$ cat src/rtl/mips_fetch_if.sv
// Instruction-memory read port of the MIPS fetch unit: a request/address pair
// toward memory and a ready/data pair coming back.
interface mips_fetch_if;
  logic        imem_req_out;
  logic [31:0] imem_addr_out;
  logic        imem_ready_in;
  logic [31:0] imem_data_in;

  modport master (
    output imem_req_out,
    output imem_addr_out,
    input  imem_ready_in,
    input  imem_data_in
  );

  modport slave (
    input  imem_req_out,
    input  imem_addr_out,
    output imem_ready_in,
    output imem_data_in
  );
endinterface

$ cat src/rtl/mips_fetch.sv
// Multi-cycle MIPS fetch unit: FETCH waits on instruction memory, EXEC holds the
// latched instruction until it retires and the next PC is selected.
module mips_fetch #(
  parameter logic [31:0] RESET_PC = 32'h0000_0000
) (
  input  logic               clk,
  input  logic               reset,
  mips_fetch_if.master       imem,
  output logic [5:0]         op_out,
  output logic [5:0]         func_out,
  output logic [31:0]        instr_out,
  output logic               instr_valid_out,
  output logic [31:0]        pc_out,
  output logic [31:0]        pc_plus4_out,
  input  logic               branch_in,
  input  logic               bne_in,
  input  logic               jump_in,
  input  logic               jr_in,
  input  logic               zero_in,
  input  logic [31:0]        jr_target_in,
  input  logic               stall_in,
  output logic [31:0]        retired_count_out,
  output logic               misalign_out
);

  typedef enum logic {
    FETCH = 1'b0,
    EXEC  = 1'b1
  } state_t;

  state_t      state;
  state_t      state_next;
  logic        accept;
  logic        retire;
  logic        taken;
  logic [31:0] branch_target;
  logic [31:0] jump_target;
  logic [31:0] next_pc;

  assign accept = (state == FETCH) && imem.imem_ready_in;
  assign retire = (state == EXEC) && !stall_in;

  // State register.
  // NOTE: sequential state uses non-blocking (<=) so every register samples
  // the pre-edge values of the others, independent of statement order.
  always_ff @(posedge clk) begin
    if (reset) state <= FETCH;
    else       state <= state_next;
  end

  // Next-state logic.
  // NOTE: default assignment first so no path leaves state_next unassigned,
  // which would otherwise infer a latch.
  always_comb begin
    state_next = state;
    case (state)
      FETCH:   if (imem.imem_ready_in) state_next = EXEC;
      EXEC:    if (!stall_in)          state_next = FETCH;
      default: state_next = FETCH;
    endcase
  end

  // Output logic: the request is suppressed during reset so a pending fetch
  // is abandoned immediately rather than one cycle later.
  always_comb begin
    imem.imem_req_out  = (state == FETCH) && !reset;
    imem.imem_addr_out = pc_out;
  end

  assign op_out       = instr_out[31:26];
  assign func_out     = instr_out[5:0];
  assign pc_plus4_out = pc_out + 32'd4;

  assign taken         = (branch_in && zero_in) || (bne_in && !zero_in);
  assign branch_target = pc_plus4_out + {{14{instr_out[15]}}, instr_out[15:0], 2'b00};
  assign jump_target   = {pc_plus4_out[31:28], instr_out[25:0], 2'b00};

  // jr wins over jump, jump over a taken branch.
  always_comb begin
    next_pc = pc_plus4_out;
    if (jr_in)        next_pc = {jr_target_in[31:2], 2'b00};
    else if (jump_in) next_pc = jump_target;
    else if (taken)   next_pc = branch_target;
  end

  // Architectural registers; control inputs only matter in a retiring cycle.
  always_ff @(posedge clk) begin
    if (reset) begin
      pc_out            <= RESET_PC;
      instr_out         <= 32'd0;
      instr_valid_out   <= 1'b0;
      retired_count_out <= 32'd0;
      misalign_out      <= 1'b0;
    end else begin
      if (accept) begin
        instr_out       <= imem.imem_data_in;
        instr_valid_out <= 1'b1;
      end
      if (retire) begin
        pc_out            <= next_pc;
        instr_valid_out   <= 1'b0;
        retired_count_out <= retired_count_out + 32'd1;
        if (jr_in && (jr_target_in[1:0] != 2'b00)) misalign_out <= 1'b1;
      end
    end
  end

endmodule
$ cat src/flat_wrapper.sv
// flat-port wrapper written by rule: the top's interface ports become plain ports
module mips_fetch_flat 
#(
  parameter logic [31:0] RESET_PC = 32'h0000_0000
)
  (clk, reset, op_out, func_out, instr_out, instr_valid_out, pc_out, pc_plus4_out, branch_in, bne_in, jump_in, jr_in, zero_in, jr_target_in, stall_in, retired_count_out, misalign_out, imem_imem_req_out, imem_imem_addr_out, imem_imem_ready_in, imem_imem_data_in);
  mips_fetch_if imem_i ();
  input  logic clk;
  input  logic reset;
  output logic [5:0] op_out;
  output logic [5:0] func_out;
  output logic [31:0] instr_out;
  output logic instr_valid_out;
  output logic [31:0] pc_out;
  output logic [31:0] pc_plus4_out;
  input  logic branch_in;
  input  logic bne_in;
  input  logic jump_in;
  input  logic jr_in;
  input  logic zero_in;
  input  logic [31:0] jr_target_in;
  input  logic stall_in;
  output logic [31:0] retired_count_out;
  output logic misalign_out;
  output wire logic [$bits(imem_i.imem_req_out)-1:0] imem_imem_req_out;
  output wire logic [$bits(imem_i.imem_addr_out)-1:0] imem_imem_addr_out;
  input wire logic [$bits(imem_i.imem_ready_in)-1:0] imem_imem_ready_in;
  input wire logic [$bits(imem_i.imem_data_in)-1:0] imem_imem_data_in;
  assign imem_imem_req_out = imem_i.imem_req_out;
  assign imem_imem_addr_out = imem_i.imem_addr_out;
  assign imem_i.imem_ready_in = imem_imem_ready_in;
  assign imem_i.imem_data_in = imem_imem_data_in;
  mips_fetch #(.RESET_PC(RESET_PC)) u_core (.clk(clk), .reset(reset), .imem(imem_i), .op_out(op_out), .func_out(func_out), .instr_out(instr_out), .instr_valid_out(instr_valid_out), .pc_out(pc_out), .pc_plus4_out(pc_plus4_out), .branch_in(branch_in), .bne_in(bne_in), .jump_in(jump_in), .jr_in(jr_in), .zero_in(zero_in), .jr_target_in(jr_target_in), .stall_in(stall_in), .retired_count_out(retired_count_out), .misalign_out(misalign_out));
endmodule
$ cat config.mk
export PLATFORM = ihp-sg13g2
export DESIGN_NAME = mips_fetch_flat
export DESIGN_NICKNAME = d
export VERILOG_FILES = /design/src/rtl/mips_fetch_if.sv /design/src/rtl/mips_fetch.sv /design/src/flat_wrapper.sv
export SDC_FILE = /design/constraint.sdc
export NUM_CORES = 1
export LEC_CHECK = 0
export ABC_AREA = 0
export BUFFER_PORTS_ARGS = -buffer_cell sg13g2_buf_4
export CAP_MARGIN = 25
export CORE_MARGIN = 20
export CORE_UTILIZATION = 50
export DETAILED_ROUTE_END_ITERATION = 10
export PLACE_DENSITY = 0.83
export SYNTH_ARGS = -nofsm -noshare
export SYNTH_HDL_FRONTEND = slang
export SYNTH_SLANG_ARGS = --single-unit
$ cat constraint.sdc
create_clock -name clk -period 3.3 [get_ports clk]
set_input_delay 0.33 -clock clk [delete_from_list [all_inputs] [get_ports clk]]
set_output_delay 0.33 -clock clk [all_outputs]
set_load 0.01 [all_outputs]
; ---- Yosys cells after proc, flatten, opt, wreduce, memory -nomap -nowiden
; Cells that the tools add are included.
; W data, S select, Z words.
[totals]
reg_bits = 99
inputBits = 73
output_inout_bits = 175
wordCells = 29
[classes]
n_addsub = 3
n_mux = 6
n_bitwise = 1
reduce_logical = 13
[op_table]
columns = operator, count
row1 = $mux W32, 3
row2 = $add A32 B1 Y32 const B, 1
row3 = $add A32 B3 Y32 const B, 1
row4 = $add A32 B32 Y32, 1
row5 = $logic_and A1 B1 Y1, 6
row6 = $logic_not A1 Y1, 3
row7 = $mux W1, 2
row8 = $pmux W1 S2, 1
row9 = $reduce_and A2 Y1, 1
row10 = $reduce_bool A2 Y1, 1
row11 = $reduce_or A2 Y1, 1
row12 = $logic_or A1 B1 Y1, 1
row13 = $not A1 Y1, 1

; ---- Depth between registers and ports, before layout
; Gate-level depths: netlist (run 1).
[depth]
ltp_word = 6
mapped_depth = 18
ltp_nobuf = 12

; ---- Least setup slack after synthesis (run 1)
; Ideal clock, no wire load.
[synth_timing]
path_kind = register -> register
from = register u_core.pc_out[5], in the netlist u_core.imem.imem_addr_out[5]
to = register u_core.pc_out[30], in the netlist u_core.imem.imem_addr_out[30]
setup_time_ns = 0.119
arrival_time_ns = 2.272
required_ns = 3.181
setup_slack_ns = 0.909
path_stages_with_launch = 16
path_buffers = 3
synth_period_minus_slack_ns = 2.391
path_cell_list = dfrbpq_1 -> buf_4 -> and4_1 -> buf_1 -> and4_1 -> nand4_1 -> nor4_2 -> and2_1 -> buf_1 -> nand2_1 -> xnor2_1 -> and2_1 -> and4_1 -> a21o_1 -> mux2_1 -> nand2_1
[synth_between]
elab_chain_cells = 5
[synth_rtl]
columns = item, line_no
row1 = "start, declared", mips_fetch.sv:13  ; output logic [31:0] pc_out,
row2 = "start signal, assigned", mips_fetch.sv:100  ; pc_out <= next_pc;
row3 = $add A32 B3 Y32, mips_fetch.sv:72  ; assign pc_plus4_out = pc_out + 32'd4;
row4 = via pc_plus4_out[29], flat_wrapper.sv:15  ; output logic [31:0] pc_plus4_out;
row5 = $add A32 B32 Y32, mips_fetch.sv:75  ; assign branch_target = pc_plus4_out + {{14{instr_out[15]}}, instr_out[15:0], 2'b00};
row6 = $mux W32, mips_fetch.sv:83  ; else if (taken) next_pc = branch_target;
row7 = $mux W32, mips_fetch.sv:82  ; else if (jump_in) next_pc = jump_target;
row8 = $mux W32, mips_fetch.sv:81  ; if (jr_in) next_pc = {jr_target_in[31:2], 2'b00};
; The timed path passes the listed nets, and every way through them passes these cells.
; A chain may end at the register's enable or synchronous reset.

; ---- Worst setup path in the final report (run 1)
[layout_timing]
from = register u_core.pc_out[4], in the netlist u_core.imem.imem_addr_out[4]
to = register u_core.pc_out[25], in the netlist u_core.imem.imem_addr_out[25]
[layout_between]
elab_chain_cells = 5
[layout_rtl]
columns = item, line_no
row1 = $add A32 B3 Y32 *, mips_fetch.sv:72
row2 = $add A32 B32 Y32, mips_fetch.sv:75
row3 = $mux W32 *, mips_fetch.sv:83
row4 = $mux W32 *, mips_fetch.sv:82
row5 = $mux W32 *, mips_fetch.sv:81
; Mark *: on every way between the ends. The rest lies on a longest branch, timed or not.

==> results of run 1 <==
==> registers in the layout, summed over array words and instances, names as in the netlist <==
signal,count
u_core.misalign_out,1
u_core.instr_valid_out,1
u_core.state,1
u_core.imem.imem_addr_out,30
u_core.instr_out,32
u_core.retired_count_out,32
==> synth_stat cells, drive strengths merged (23+ instances only) <==
| cell | instances | share of area (%) |
|---|---|---|
| a21oi | 81 | 5.2 |
| a221oi | 28 | 2.9 |
| and2 | 28 | 1.8 |
| buf | 146 | 8.1 |
| dfrbpq | 97 | 34 |
| inv | 46 | 1.8 |
| nand2 | 147 | 7.6 |
| nand3 | 37 | 2.4 |
| nand4 | 23 | 1.8 |
| nor2 | 115 | 6.0 |
| nor3 | 45 | 3.0 |
| nor4 | 24 | 2.2 |
| o21ai | 64 | 4.1 |
| xnor2 | 47 | 4.9 |
| xor2 | 24 | 2.5 |
==> final timing paths <==
check	from	to	slack [ns]
hold reg to reg	u_core.misalign_out	u_core.misalign_out	0.29
hold / removal	imem_imem_data_in[24]	u_core.instr_out[24]	0.20
setup reg to reg	u_core.imem.imem_addr_out[4]	u_core.imem.imem_addr_out[25]	0.30
setup / recovery	u_core.imem.imem_addr_out[4]	u_core.imem.imem_addr_out[25]	0.30
==> power groups by stage <==
stage	Clock [mW]	Combinational [mW]	Sequential, mW
after global routing	1.19	0.479	1.68
after detailed placement	0	0.433	1.69
final	1.13	0.439	1.68
after global placement	0	0.425	1.69
after CTS	1.14	0.435	1.68
after floorplan	0	0.237	1.68
==> stage by stage <==
stage	power, mW	instance area [sq um]	instances	util, %
after global placement	2.11	17800	1361	65.4
after global routing	3.35	18600	1393	68.5
after detailed placement	2.12	17800	1361	65.4
final	3.24	18600	1393	68.5
after CTS	3.25	18600	1393	68.5
after floorplan	1.92	14800	1181	-
==> cell families (layout without fill, tap and decap cells) <==
family	Yosys count	count (layout)	synth area share, %
simple gates	488	488	30.1
compound gates	205	205	14.9
buf+inv	192	404	9.86
flops	97	97	33.8
xor+xnor	71	71	7.33
mux	25	25	3.80
other cells	2	103	0.103
==> worst max-delay path: stages (launching register included) <==
cell	delay (ns)
dfrbpq_1	0.21
buf_1	0.19
nor4_1	0.09
nor4_1	0.26
a22oi_1	0.20
o21ai_1	0.32
nand4_1	0.42
nand3b_1	0.26
and2_1	0.23
nor2_2	0.14
mux2_1	0.18
nor3_1	0.13
a221oi_1	0.07
a221oi_1	0.17
==> area by class of cell <==
cell class	instances	area (sq um)
Multi-Input combinational cell	789	7900
Timing Repair Buffer	326	4120
Clock buffer	17	749
Sequential cell	97	4750
Tie cell	103	748
Fill cell	1343	8550
Inverter	46	250
Clock inverter	15	81.6
==> per-layer routing <==
metal,share of wire [%],vias to the layer above
Metal3,45,307
Metal5,0.010,-
Metal2,50,3780
Metal4,4.3,4
Metal1,-,4215
==> impl_metrics.csv, run 1 <==
group,metric,value,unit
run_status,violations,"fanout limit",
layout,layout-drive-gt1-share,19.2,%
min_path,holdPathStages,3,
routing,avgRoutedWirePerCell,28.2,um
synthesis,ys_seq_elements,97,
cts,cts.sinks,97,
synthesis,syn_inst,1080,
floorplan,ios,248,
synthesis,ys_warn_count,1,
floorplan,fp-row-count,43,
timing,max_freq,333,MHz
timing,worst_pin_slew,0.462,ns
routing,drt_pass1_iterations,5,
global_routing,grt_max_degree,17,
timing,slew_viol_final,0,
pwr,p_switching,659,uW
timing,hold_slack,0.199,ns
routing,routed-wl-metal4,1680,um
global_routing,overflow,0,
pwr,total_leakage_power,665,nW
floorplan,nWellTaps,0,
synthesis,synth.avg_cell_area,13.0,sq um
routing,drt-metal2-wl,19800,um
global_routing,grt.metal4_usage,0.198,%
routing,vias,8306,
routing,drt_iter0_drc,499,
pwr,p_sw_share,20.3,%
timing,finalHoldViolCount,0,
global_routing,grtUsagemetal2,29.8,%
cts,cts_made_buffers,17,
layout,final_cell_mix,"buf_4 (241), nand2_1 (147), nor2_1 (113)",
routing,viasPerCell,5.96,
pwr,clockPowerShare,34.8,%
routing,routed_wl,39300,um
global_routing,grtUsagemetal3,19.5,%
placement,gp_routability_congestion,0.602,
layout,antennaDiodeCount,0,
routing,remaining_drc_errors,0,
timing,finalSetupViolCount,0,
pwr,power_frac_comb,13.5,%
cts,cts_resized,0,
placement,dp_slack,0.429,ns
timing,fin_crit,3.00,ns
placement,dp_hpwl,32400,um
timing,finalWorstSetupSlack,0.298,ns
floorplan,dieArea,43100,sq um
cts,cts_setup_buffers,0,
global_routing,gr-usage-all-layers,12.1,%
timing,rsz0062_at_grt,"no",
synthesis,synth_cell_types,35,
min_path,hold_class,"primary input to register",
cts,ctsHoldBuffers,0,
pwr,p_int,2.58,mW
worst_setup_path,endpoint_kind,"register",
global_routing,grt_pass1_vias,8338,
worst_setup_path,critPathLaunchType,"register",
synthesis,synth-main-ff-cell,"dfrbpq_1",
worst_setup_path,worstSetupPathType,"register to register",
cts,clk_pin_slew,0.03,ns
global_routing,grt_pass1_wl,59300,um
floorplan,core,27200,sq um
cts,cts_tree,"done",
layout,layout_commonest_cell,"buf_4",
worst_setup_path,reg2regPathDepth,13,
cts,h-tree-depth,4,
placement,io_buffers,241,
worst_setup_path,worstPathArrival,3.16,ns
pwr,power_per_cell_area,174,nW/um^2
routing,routed-wl-metal3,17800,um
routing,ant_nets,0,
floorplan,start_util,51.8,%
run,cap_viol_max_count,0,
cts,root_buffer,"buf_8",
floorplan,die_h,208,um
floorplan,die_w,208,um
cts,worstSkewPairLatency,0.30,ns
synthesis,yosysSeqAreaShare,33.8,%
worst_setup_path,cp_max_fo,8,
timing,skew,0.00450,ns
synthesis,mappedNetlistArea,14100,sq um
layout,areaGrowthSynthToFinish,32.3,%
pwr,pwr-share-seq,51.7,%
timing,max_slew_margin,81.6,%
run_status,status,"complete, but fails checks",
timing,fin_tns_setup,0,ns
layout,final_nets,1453,
global_routing,antenna_found_initial,0,
timing,finalCritPeriodShare,91.0,%
timing,drv_fanout,1,
worst_setup_path,required,3.46,ns
pwr,ir_drop,3.23,mV
cts,clockBufferDepth,2,
global_routing,busiest_layer,"Metal2",
Note: power is estimated with default switching activity, not from simulation.
==> run 2: changes to the inputs <==
==> constraint.sdc (replaced) <==
create_clock -name clk -period 3.1 [get_ports clk]
set_input_delay 0.31 -clock clk [delete_from_list [all_inputs] [get_ports clk]]
set_output_delay 0.31 -clock clk [all_outputs]
set_load 0.01 [all_outputs]
==> run 2 against run 1 <==
The flow still finishes with violations (fanout limit). Power increased by 6.2%. Die area unchanged. Critical path depth decreased by 1. Core utilization increased by 0.080 points. Combinational power increased by 6.8%. Clock power increased by 5%. Maximum frequency increased by 3.8%. First-iteration DRC count increased by 29%. Critical endpoint unchanged. Highest routed layer unchanged.
==> impl_metrics.csv, run 2 (synthesis gave the netlist of run 1 again) <==
group,metric,value,unit
pwr,power_per_cell_area,185,nW/um^2
floorplan,die_w,208,um
min_path,min_from,"imem_imem_data_in[14]",
floorplan,fp-row-count,43,
timing,slew_viol_final,0,
layout,layout_commonest_cell,"buf_4",
global_routing,grt_max_degree,17,
routing,routed-wl-metal4,2200,um
min_path,hold_class,"primary input to register",
worst_setup_path,worstSetupPathType,"register to register",
worst_setup_path,critPathLaunchType,"register",
placement,placed_cell_area,17800,sq um
floorplan,nWellTaps,0,
timing,hold_slack,0.181,ns
global_routing,grt_pass1_wl,58300,um
layout,final_util,68.6,%
worst_setup_path,crit_buf_inv,1,
worst_setup_path,worstPathCellList,"nand4_1 -> buf_1 -> nor4_1 -> xor2_1 -> nor2_1 -> and3_1 -> nor3_2 -> nor2_2 -> mux2_1 -> nor3_1 -> a221oi_1 -> a221oi_1",
routing,drt_iter0_drc,644,
routing,routed-wl-metal3,17400,um
cts,root_buffer,"buf_8",
routing,remaining_drc_errors,0,
worst_setup_path,crit_path_top_delay_cell,"nor4_1",
layout,antennaDiodeCount,0,
timing,worst_pin_slew,0.530,ns
worst_setup_path,timing.critical_path.mode_cell,"a221oi_1",
routing,routed_wl,38800,um
global_routing,gr-usage-all-layers,11.9,%
worst_setup_path,cp_top_family,"simple AND/OR/NAND/NOR gates",
timing,rsz0062_at_grt,"no",
layout,fill_cells,1376,
pwr,total_leakage_power,657,nW
global_routing,overflow,0,
timing,finalCritPeriodShare,93.3,%
worst_setup_path,r2r_start,"u_core.imem.imem_addr_out[2]",
cts,cts_made_buffers,17,
routing,drt_pass1_iterations,4,
run_status,status,"complete, but fails checks",
run_status,violations,"fanout limit",
routing,viasPerCell,6.02,
cts,cts_setup_buffers,0,
floorplan,start_util,51.8,%
floorplan,dieArea,43100,sq um
worst_setup_path,critPathMaxStageDelay,0.48,ns
worst_setup_path,crit_start,"u_core.imem.imem_addr_out[2]",
routing,drt-metal2-wl,19200,um
timing,fin_tns_setup,0,ns
placement,io_buffers,241,
placement,dp_hpwl,32200,um
cts,ctsHoldBuffers,0,
global_routing,antenna_found_initial,0,
layout,areaGrowthSynthToFinish,32.5,%
timing,finalSetupViolCount,0,
pwr,ir_drop,4.91,mV
routing,vias,8405,
worst_setup_path,required,3.26,ns
layout,final_cell_area,18600,sq um
timing,fin_crit,2.89,ns
routing,avgRoutedWirePerCell,27.8,um
floorplan,core,27200,sq um
timing,drv_fanout,1,
cts,worstSkewPairLatency,0.30,ns
cts,clk_pin_slew,0.03,ns
layout,final_nets,1456,
cts,cts.sinks,97,
layout,layout-drive-gt1-share,19.1,%
timing,max_freq,346,MHz
cts,cts_resized,0,
cts,cts_tree,"done",
timing,skew,0.0100,ns
global_routing,grt_pass1_vias,8255,
cts,clockBufferDepth,2,
placement,gp_routability_congestion,0.606,
floorplan,die_h,208,um
worst_setup_path,endpoint_kind,"register",
pwr,fin_total_pwr,3.44,mW
layout,final_cell_mix,"buf_4 (241), nand2_1 (147), nor2_1 (113)",
worst_setup_path,worstPathArrival,3.05,ns
routing,ant_nets,0,
timing,finalHoldViolCount,0,
run,cap_viol_max_count,0,
floorplan,ios,248,
worst_setup_path,cp_max_fo,8,
timing,max_slew_margin,78.9,%
cts,h-tree-depth,4,
## run 2: cell types whose count changed in the layout (fill, tap and decap cells not counted)
cell | before | now
buf_1 | 85 | 88
## run 2: layout make-up
type | instances | area (sq um) | share of cell area [%]
clock buffers | 17 | 749 | 4.02
clock inverters | 15 | 81.6 | 0.439
inverters | 46 | 250 | 1.34
multi-input cells | 789 | 7900 | 42.4
flip-flops and latches | 97 | 4750 | 25.5
tie cells | 103 | 748 | 4.01
repair buffers | 329 | 4140 | 22.2
## run 2: worst paths after layout
path,end,slack (ns),cells past startpoint
worst max-delay path,u_core.imem.imem_addr_out[25],0.21,12
worst min-delay path,u_core.instr_out[14],0.18,3
worst max register to register,u_core.imem.imem_addr_out[25],0.21,12
worst min register to register,u_core.misalign_out,0.29,2
## run 2: report_power, final
part / internal (mW) / total (mW) / switching, mW
Clock: 0.787 / 1.19 / 0.404
Combinational: 0.216 / 0.469 / 0.253
Sequential: 1.75 / 1.78 / 0.0372
## run 2: tightest hold or removal path, stage by stage
cell and delay [ns]:
buf_4 0.06, nand2_1 0.03, a21oi_1 0.05
## run 2: per-layer routing
metal	track usage [%]	up-vias	share of wire, %
Metal1	-	4228	-
Metal2	29.4	3832	50
Metal5	0	-	0.031
Metal4	0.458	5	5.7
Metal3	18.7	340	45
## run 2: metrics by stage
step	worst slack, ns	instances
after floorplan	0.709	1181
after global placement	0.448	1364
after detailed placement	0.304	1364
after CTS	0.239	1396
after global routing	0.00489	1396
final	0.207	1396
==> run 3: changes to the inputs <==
--- a/config.mk
+++ b/config.mk
@@ -8,9 +8,10 @@
 export ABC_AREA = 0
 export BUFFER_PORTS_ARGS = -buffer_cell sg13g2_buf_4
 export CAP_MARGIN = 25
-export CORE_MARGIN = 20
+export CORE_MARGIN = 30
 export CORE_UTILIZATION = 50
 export DETAILED_ROUTE_END_ITERATION = 10
+export MAX_ROUTING_LAYER = Metal4
 export PLACE_DENSITY = 0.83
 export SYNTH_ARGS = -nofsm -noshare
 export SYNTH_HDL_FRONTEND = slang
==> run 3 against run 2 <==
Hold slack got worse by 0.0079 ns. Power grew 0.41%. Global-route usage rose by 2.3 points. Critical path type unchanged. Clock skew grew 0.0036 ns. Clock power is essentially flat. Routed wire length rose by 4.8%. Register-to-register slack improved by 0.05 ns. The flow still finishes with violations (fanout limit). Largest cell class unchanged.
==> impl_metrics.csv, run 3 (synthesis gave the netlist of run 1 again) <==
group,metric,value,unit
timing,hold_slack,0.173,ns
routing,viasPerCell,5.97,
pwr,power_per_cell_area,185,nW/um^2
cts,ctsHoldBuffers,0,
global_routing,grt.metal4_usage,0.516,%
layout,final_cell_area,18700,sq um
run_status,status,"complete, but fails checks",
worst_setup_path,endpoint_kind,"register",
routing,drt_iter0_drc,532,
timing,skew,0.0137,ns
timing,finalWorstSetupSlack,0.259,ns
timing,finalCritPeriodShare,91.6,%
floorplan,nWellTaps,0,
global_routing,grt_pass1_vias,8050,
timing,finalSetupViolCount,0,
floorplan,fp-row-count,44,
cts,cts.sinks,97,
floorplan,die_w,228,um
worst_setup_path,regToRegSetupSlack,0.26,ns
cts,cts_made_buffers,17,
layout,layout-drive-gt1-share,19.1,%
placement,gp_routability_congestion,0.744,
routing,remaining_drc_errors,0,
worst_setup_path,critPathLaunchType,"register",
global_routing,grtUsagemetal3,15.9,%
min_path,min_from,"imem_imem_data_in[14]",
run,cap_viol_max_count,0,
timing,max_slew_margin,81.7,%
pwr,total_leakage_power,701,nW
worst_setup_path,reg2regPathDepth,13,
worst_setup_path,worstSetupPathType,"register to register",
worst_setup_path,cp_max_fo,7,
min_path,hold_class,"primary input to register",
cts,cts_resized,0,
global_routing,antenna_found_initial,0,
min_path,holdPathStages,3,
global_routing,grt_max_degree,17,
placement,dp_hpwl,34200,um
floorplan,die_h,228,um
timing,fin_crit,2.84,ns
routing,ant_nets,0,
cts,clk_pin_slew,0.03,ns
worst_setup_path,worstPathArrival,3.01,ns
floorplan,core,27800,sq um
layout,final_cell_mix,"buf_4 (241), nand2_1 (147), nor2_1 (113)",
routing,drt_pass1_iterations,5,
timing,rsz0062_at_grt,"no",
layout,areaGrowthSynthToFinish,32.8,%
global_routing,grt_pass1_wl,59700,um
global_routing,overflow,0,
timing,fin_tns_setup,0,ns
cts,cts_setup_buffers,0,
cts,root_buffer,"buf_8",
floorplan,start_util,50.6,%
layout,antennaDiodeCount,0,
timing,max_freq,352,MHz
floorplan,dieArea,51800,sq um
worst_setup_path,required,3.27,ns
timing,finalHoldViolCount,0,
routing,routed_wl,40700,um
global_routing,gr-usage-all-layers,14.2,%
cts,h-tree-depth,4,
worst_setup_path,r2r-end,"u_core.imem.imem_addr_out[28]",
global_routing,grtUsagemetal2,25.6,%
layout,final_nets,1461,
placement,io_buffers,241,
routing,vias,8358,
pwr,fin_total_pwr,3.46,mW
placement,dp_slack,0.356,ns
worst_setup_path,r2r_start,"u_core.imem.imem_addr_out[2]",
run_status,violations,"fanout limit",
cts,clockBufferDepth,2,
routing,avgRoutedWirePerCell,29.0,um
min_path,worstHoldEndpoint,"u_core.instr_out[14]",
timing,slew_viol_final,0,
pwr,ir_drop,3.35,mV
global_routing,busiest_layer,"Metal2",
floorplan,ios,248,
timing,worst_pin_slew,0.460,ns
timing,drv_fanout,1,
cts,cts_tree,"done",
cts,worstSkewPairLatency,0.31,ns
layout,layout_commonest_cell,"buf_4",
placement,placed_cell_area,17800,sq um
## run 3: cell types whose count changed in the layout (fill, tap and decap cells not counted)
cell   delta
buf_2     +1
buf_1     +4
## run 3: per-layer routing
| layer | wire length, um | share of wire, % |
|---|---|---|
| Metal5 | 0 | 0 |
| Metal4 | 2230 | 5.5 |
| Metal3 | 18000 | 44 |
| Metal2 | 20500 | 50 |
## run 3: layout make-up
cell class	instances	area [sq um]
Clock buffer	17	749
Timing Repair Buffer	334	4170
Tie cell	103	748
Inverter	46	250
Clock inverter	15	81.6
Sequential cell	97	4750
Fill cell	1394	9120
Multi-Input combinational cell	789	7900
## run 3: stage by stage
stage          utilization (%)  instances
5_1_grt                   67.2       1401
3_3_place_gp              64.2       1369
2_1_floorplan                -       1181
6_report                  67.2       1401
4_1_cts                   67.2       1401
3_5_place_dp              64.2       1369
## run 3: worst max-delay path by stage
stage | slack (ns) | startpoint | to
3_3_place_gp | 0.44 | u_core.imem.imem_addr_out[2] | u_core.imem.imem_addr_out[31]
4_1_cts | 0.29 | u_core.imem.imem_addr_out[7] | pc_plus4_out[31]
6_report | 0.26 | u_core.imem.imem_addr_out[2] | u_core.imem.imem_addr_out[28]
3_5_place_dp | 0.36 | u_core.imem.imem_addr_out[2] | u_core.imem.imem_addr_out[25]
2_1_floorplan | 0.71 | u_core.imem.imem_addr_out[5] | u_core.imem.imem_addr_out[30]
5_1_grt | 0.06 | u_core.imem.imem_addr_out[2] | u_core.imem.imem_addr_out[18]
## run 3: power by group
| group | internal (mW) | switching, mW |
|---|---|---|
| registers | 1.75 | 0.0378 |
| logic | 0.217 | 0.253 |
| clock network | 0.787 | 0.416 |
| total | 2.75 | 0.706 |
## run 3: critical path: stages, from the launching register on
cell	delay (ns)
dfrbpq_1	0.22
buf_1	0.17
nor4_1	0.09
nor4_1	0.25
a22oi_1	0.20
o21ai_1	0.30
nand4_1	0.40
nand3b_1	0.25
a21oi_1	0.14
nor4_1	0.21
a21oi_1	0.11
nand2b_1	0.11
xor2_1	0.11
a221oi_1	0.15
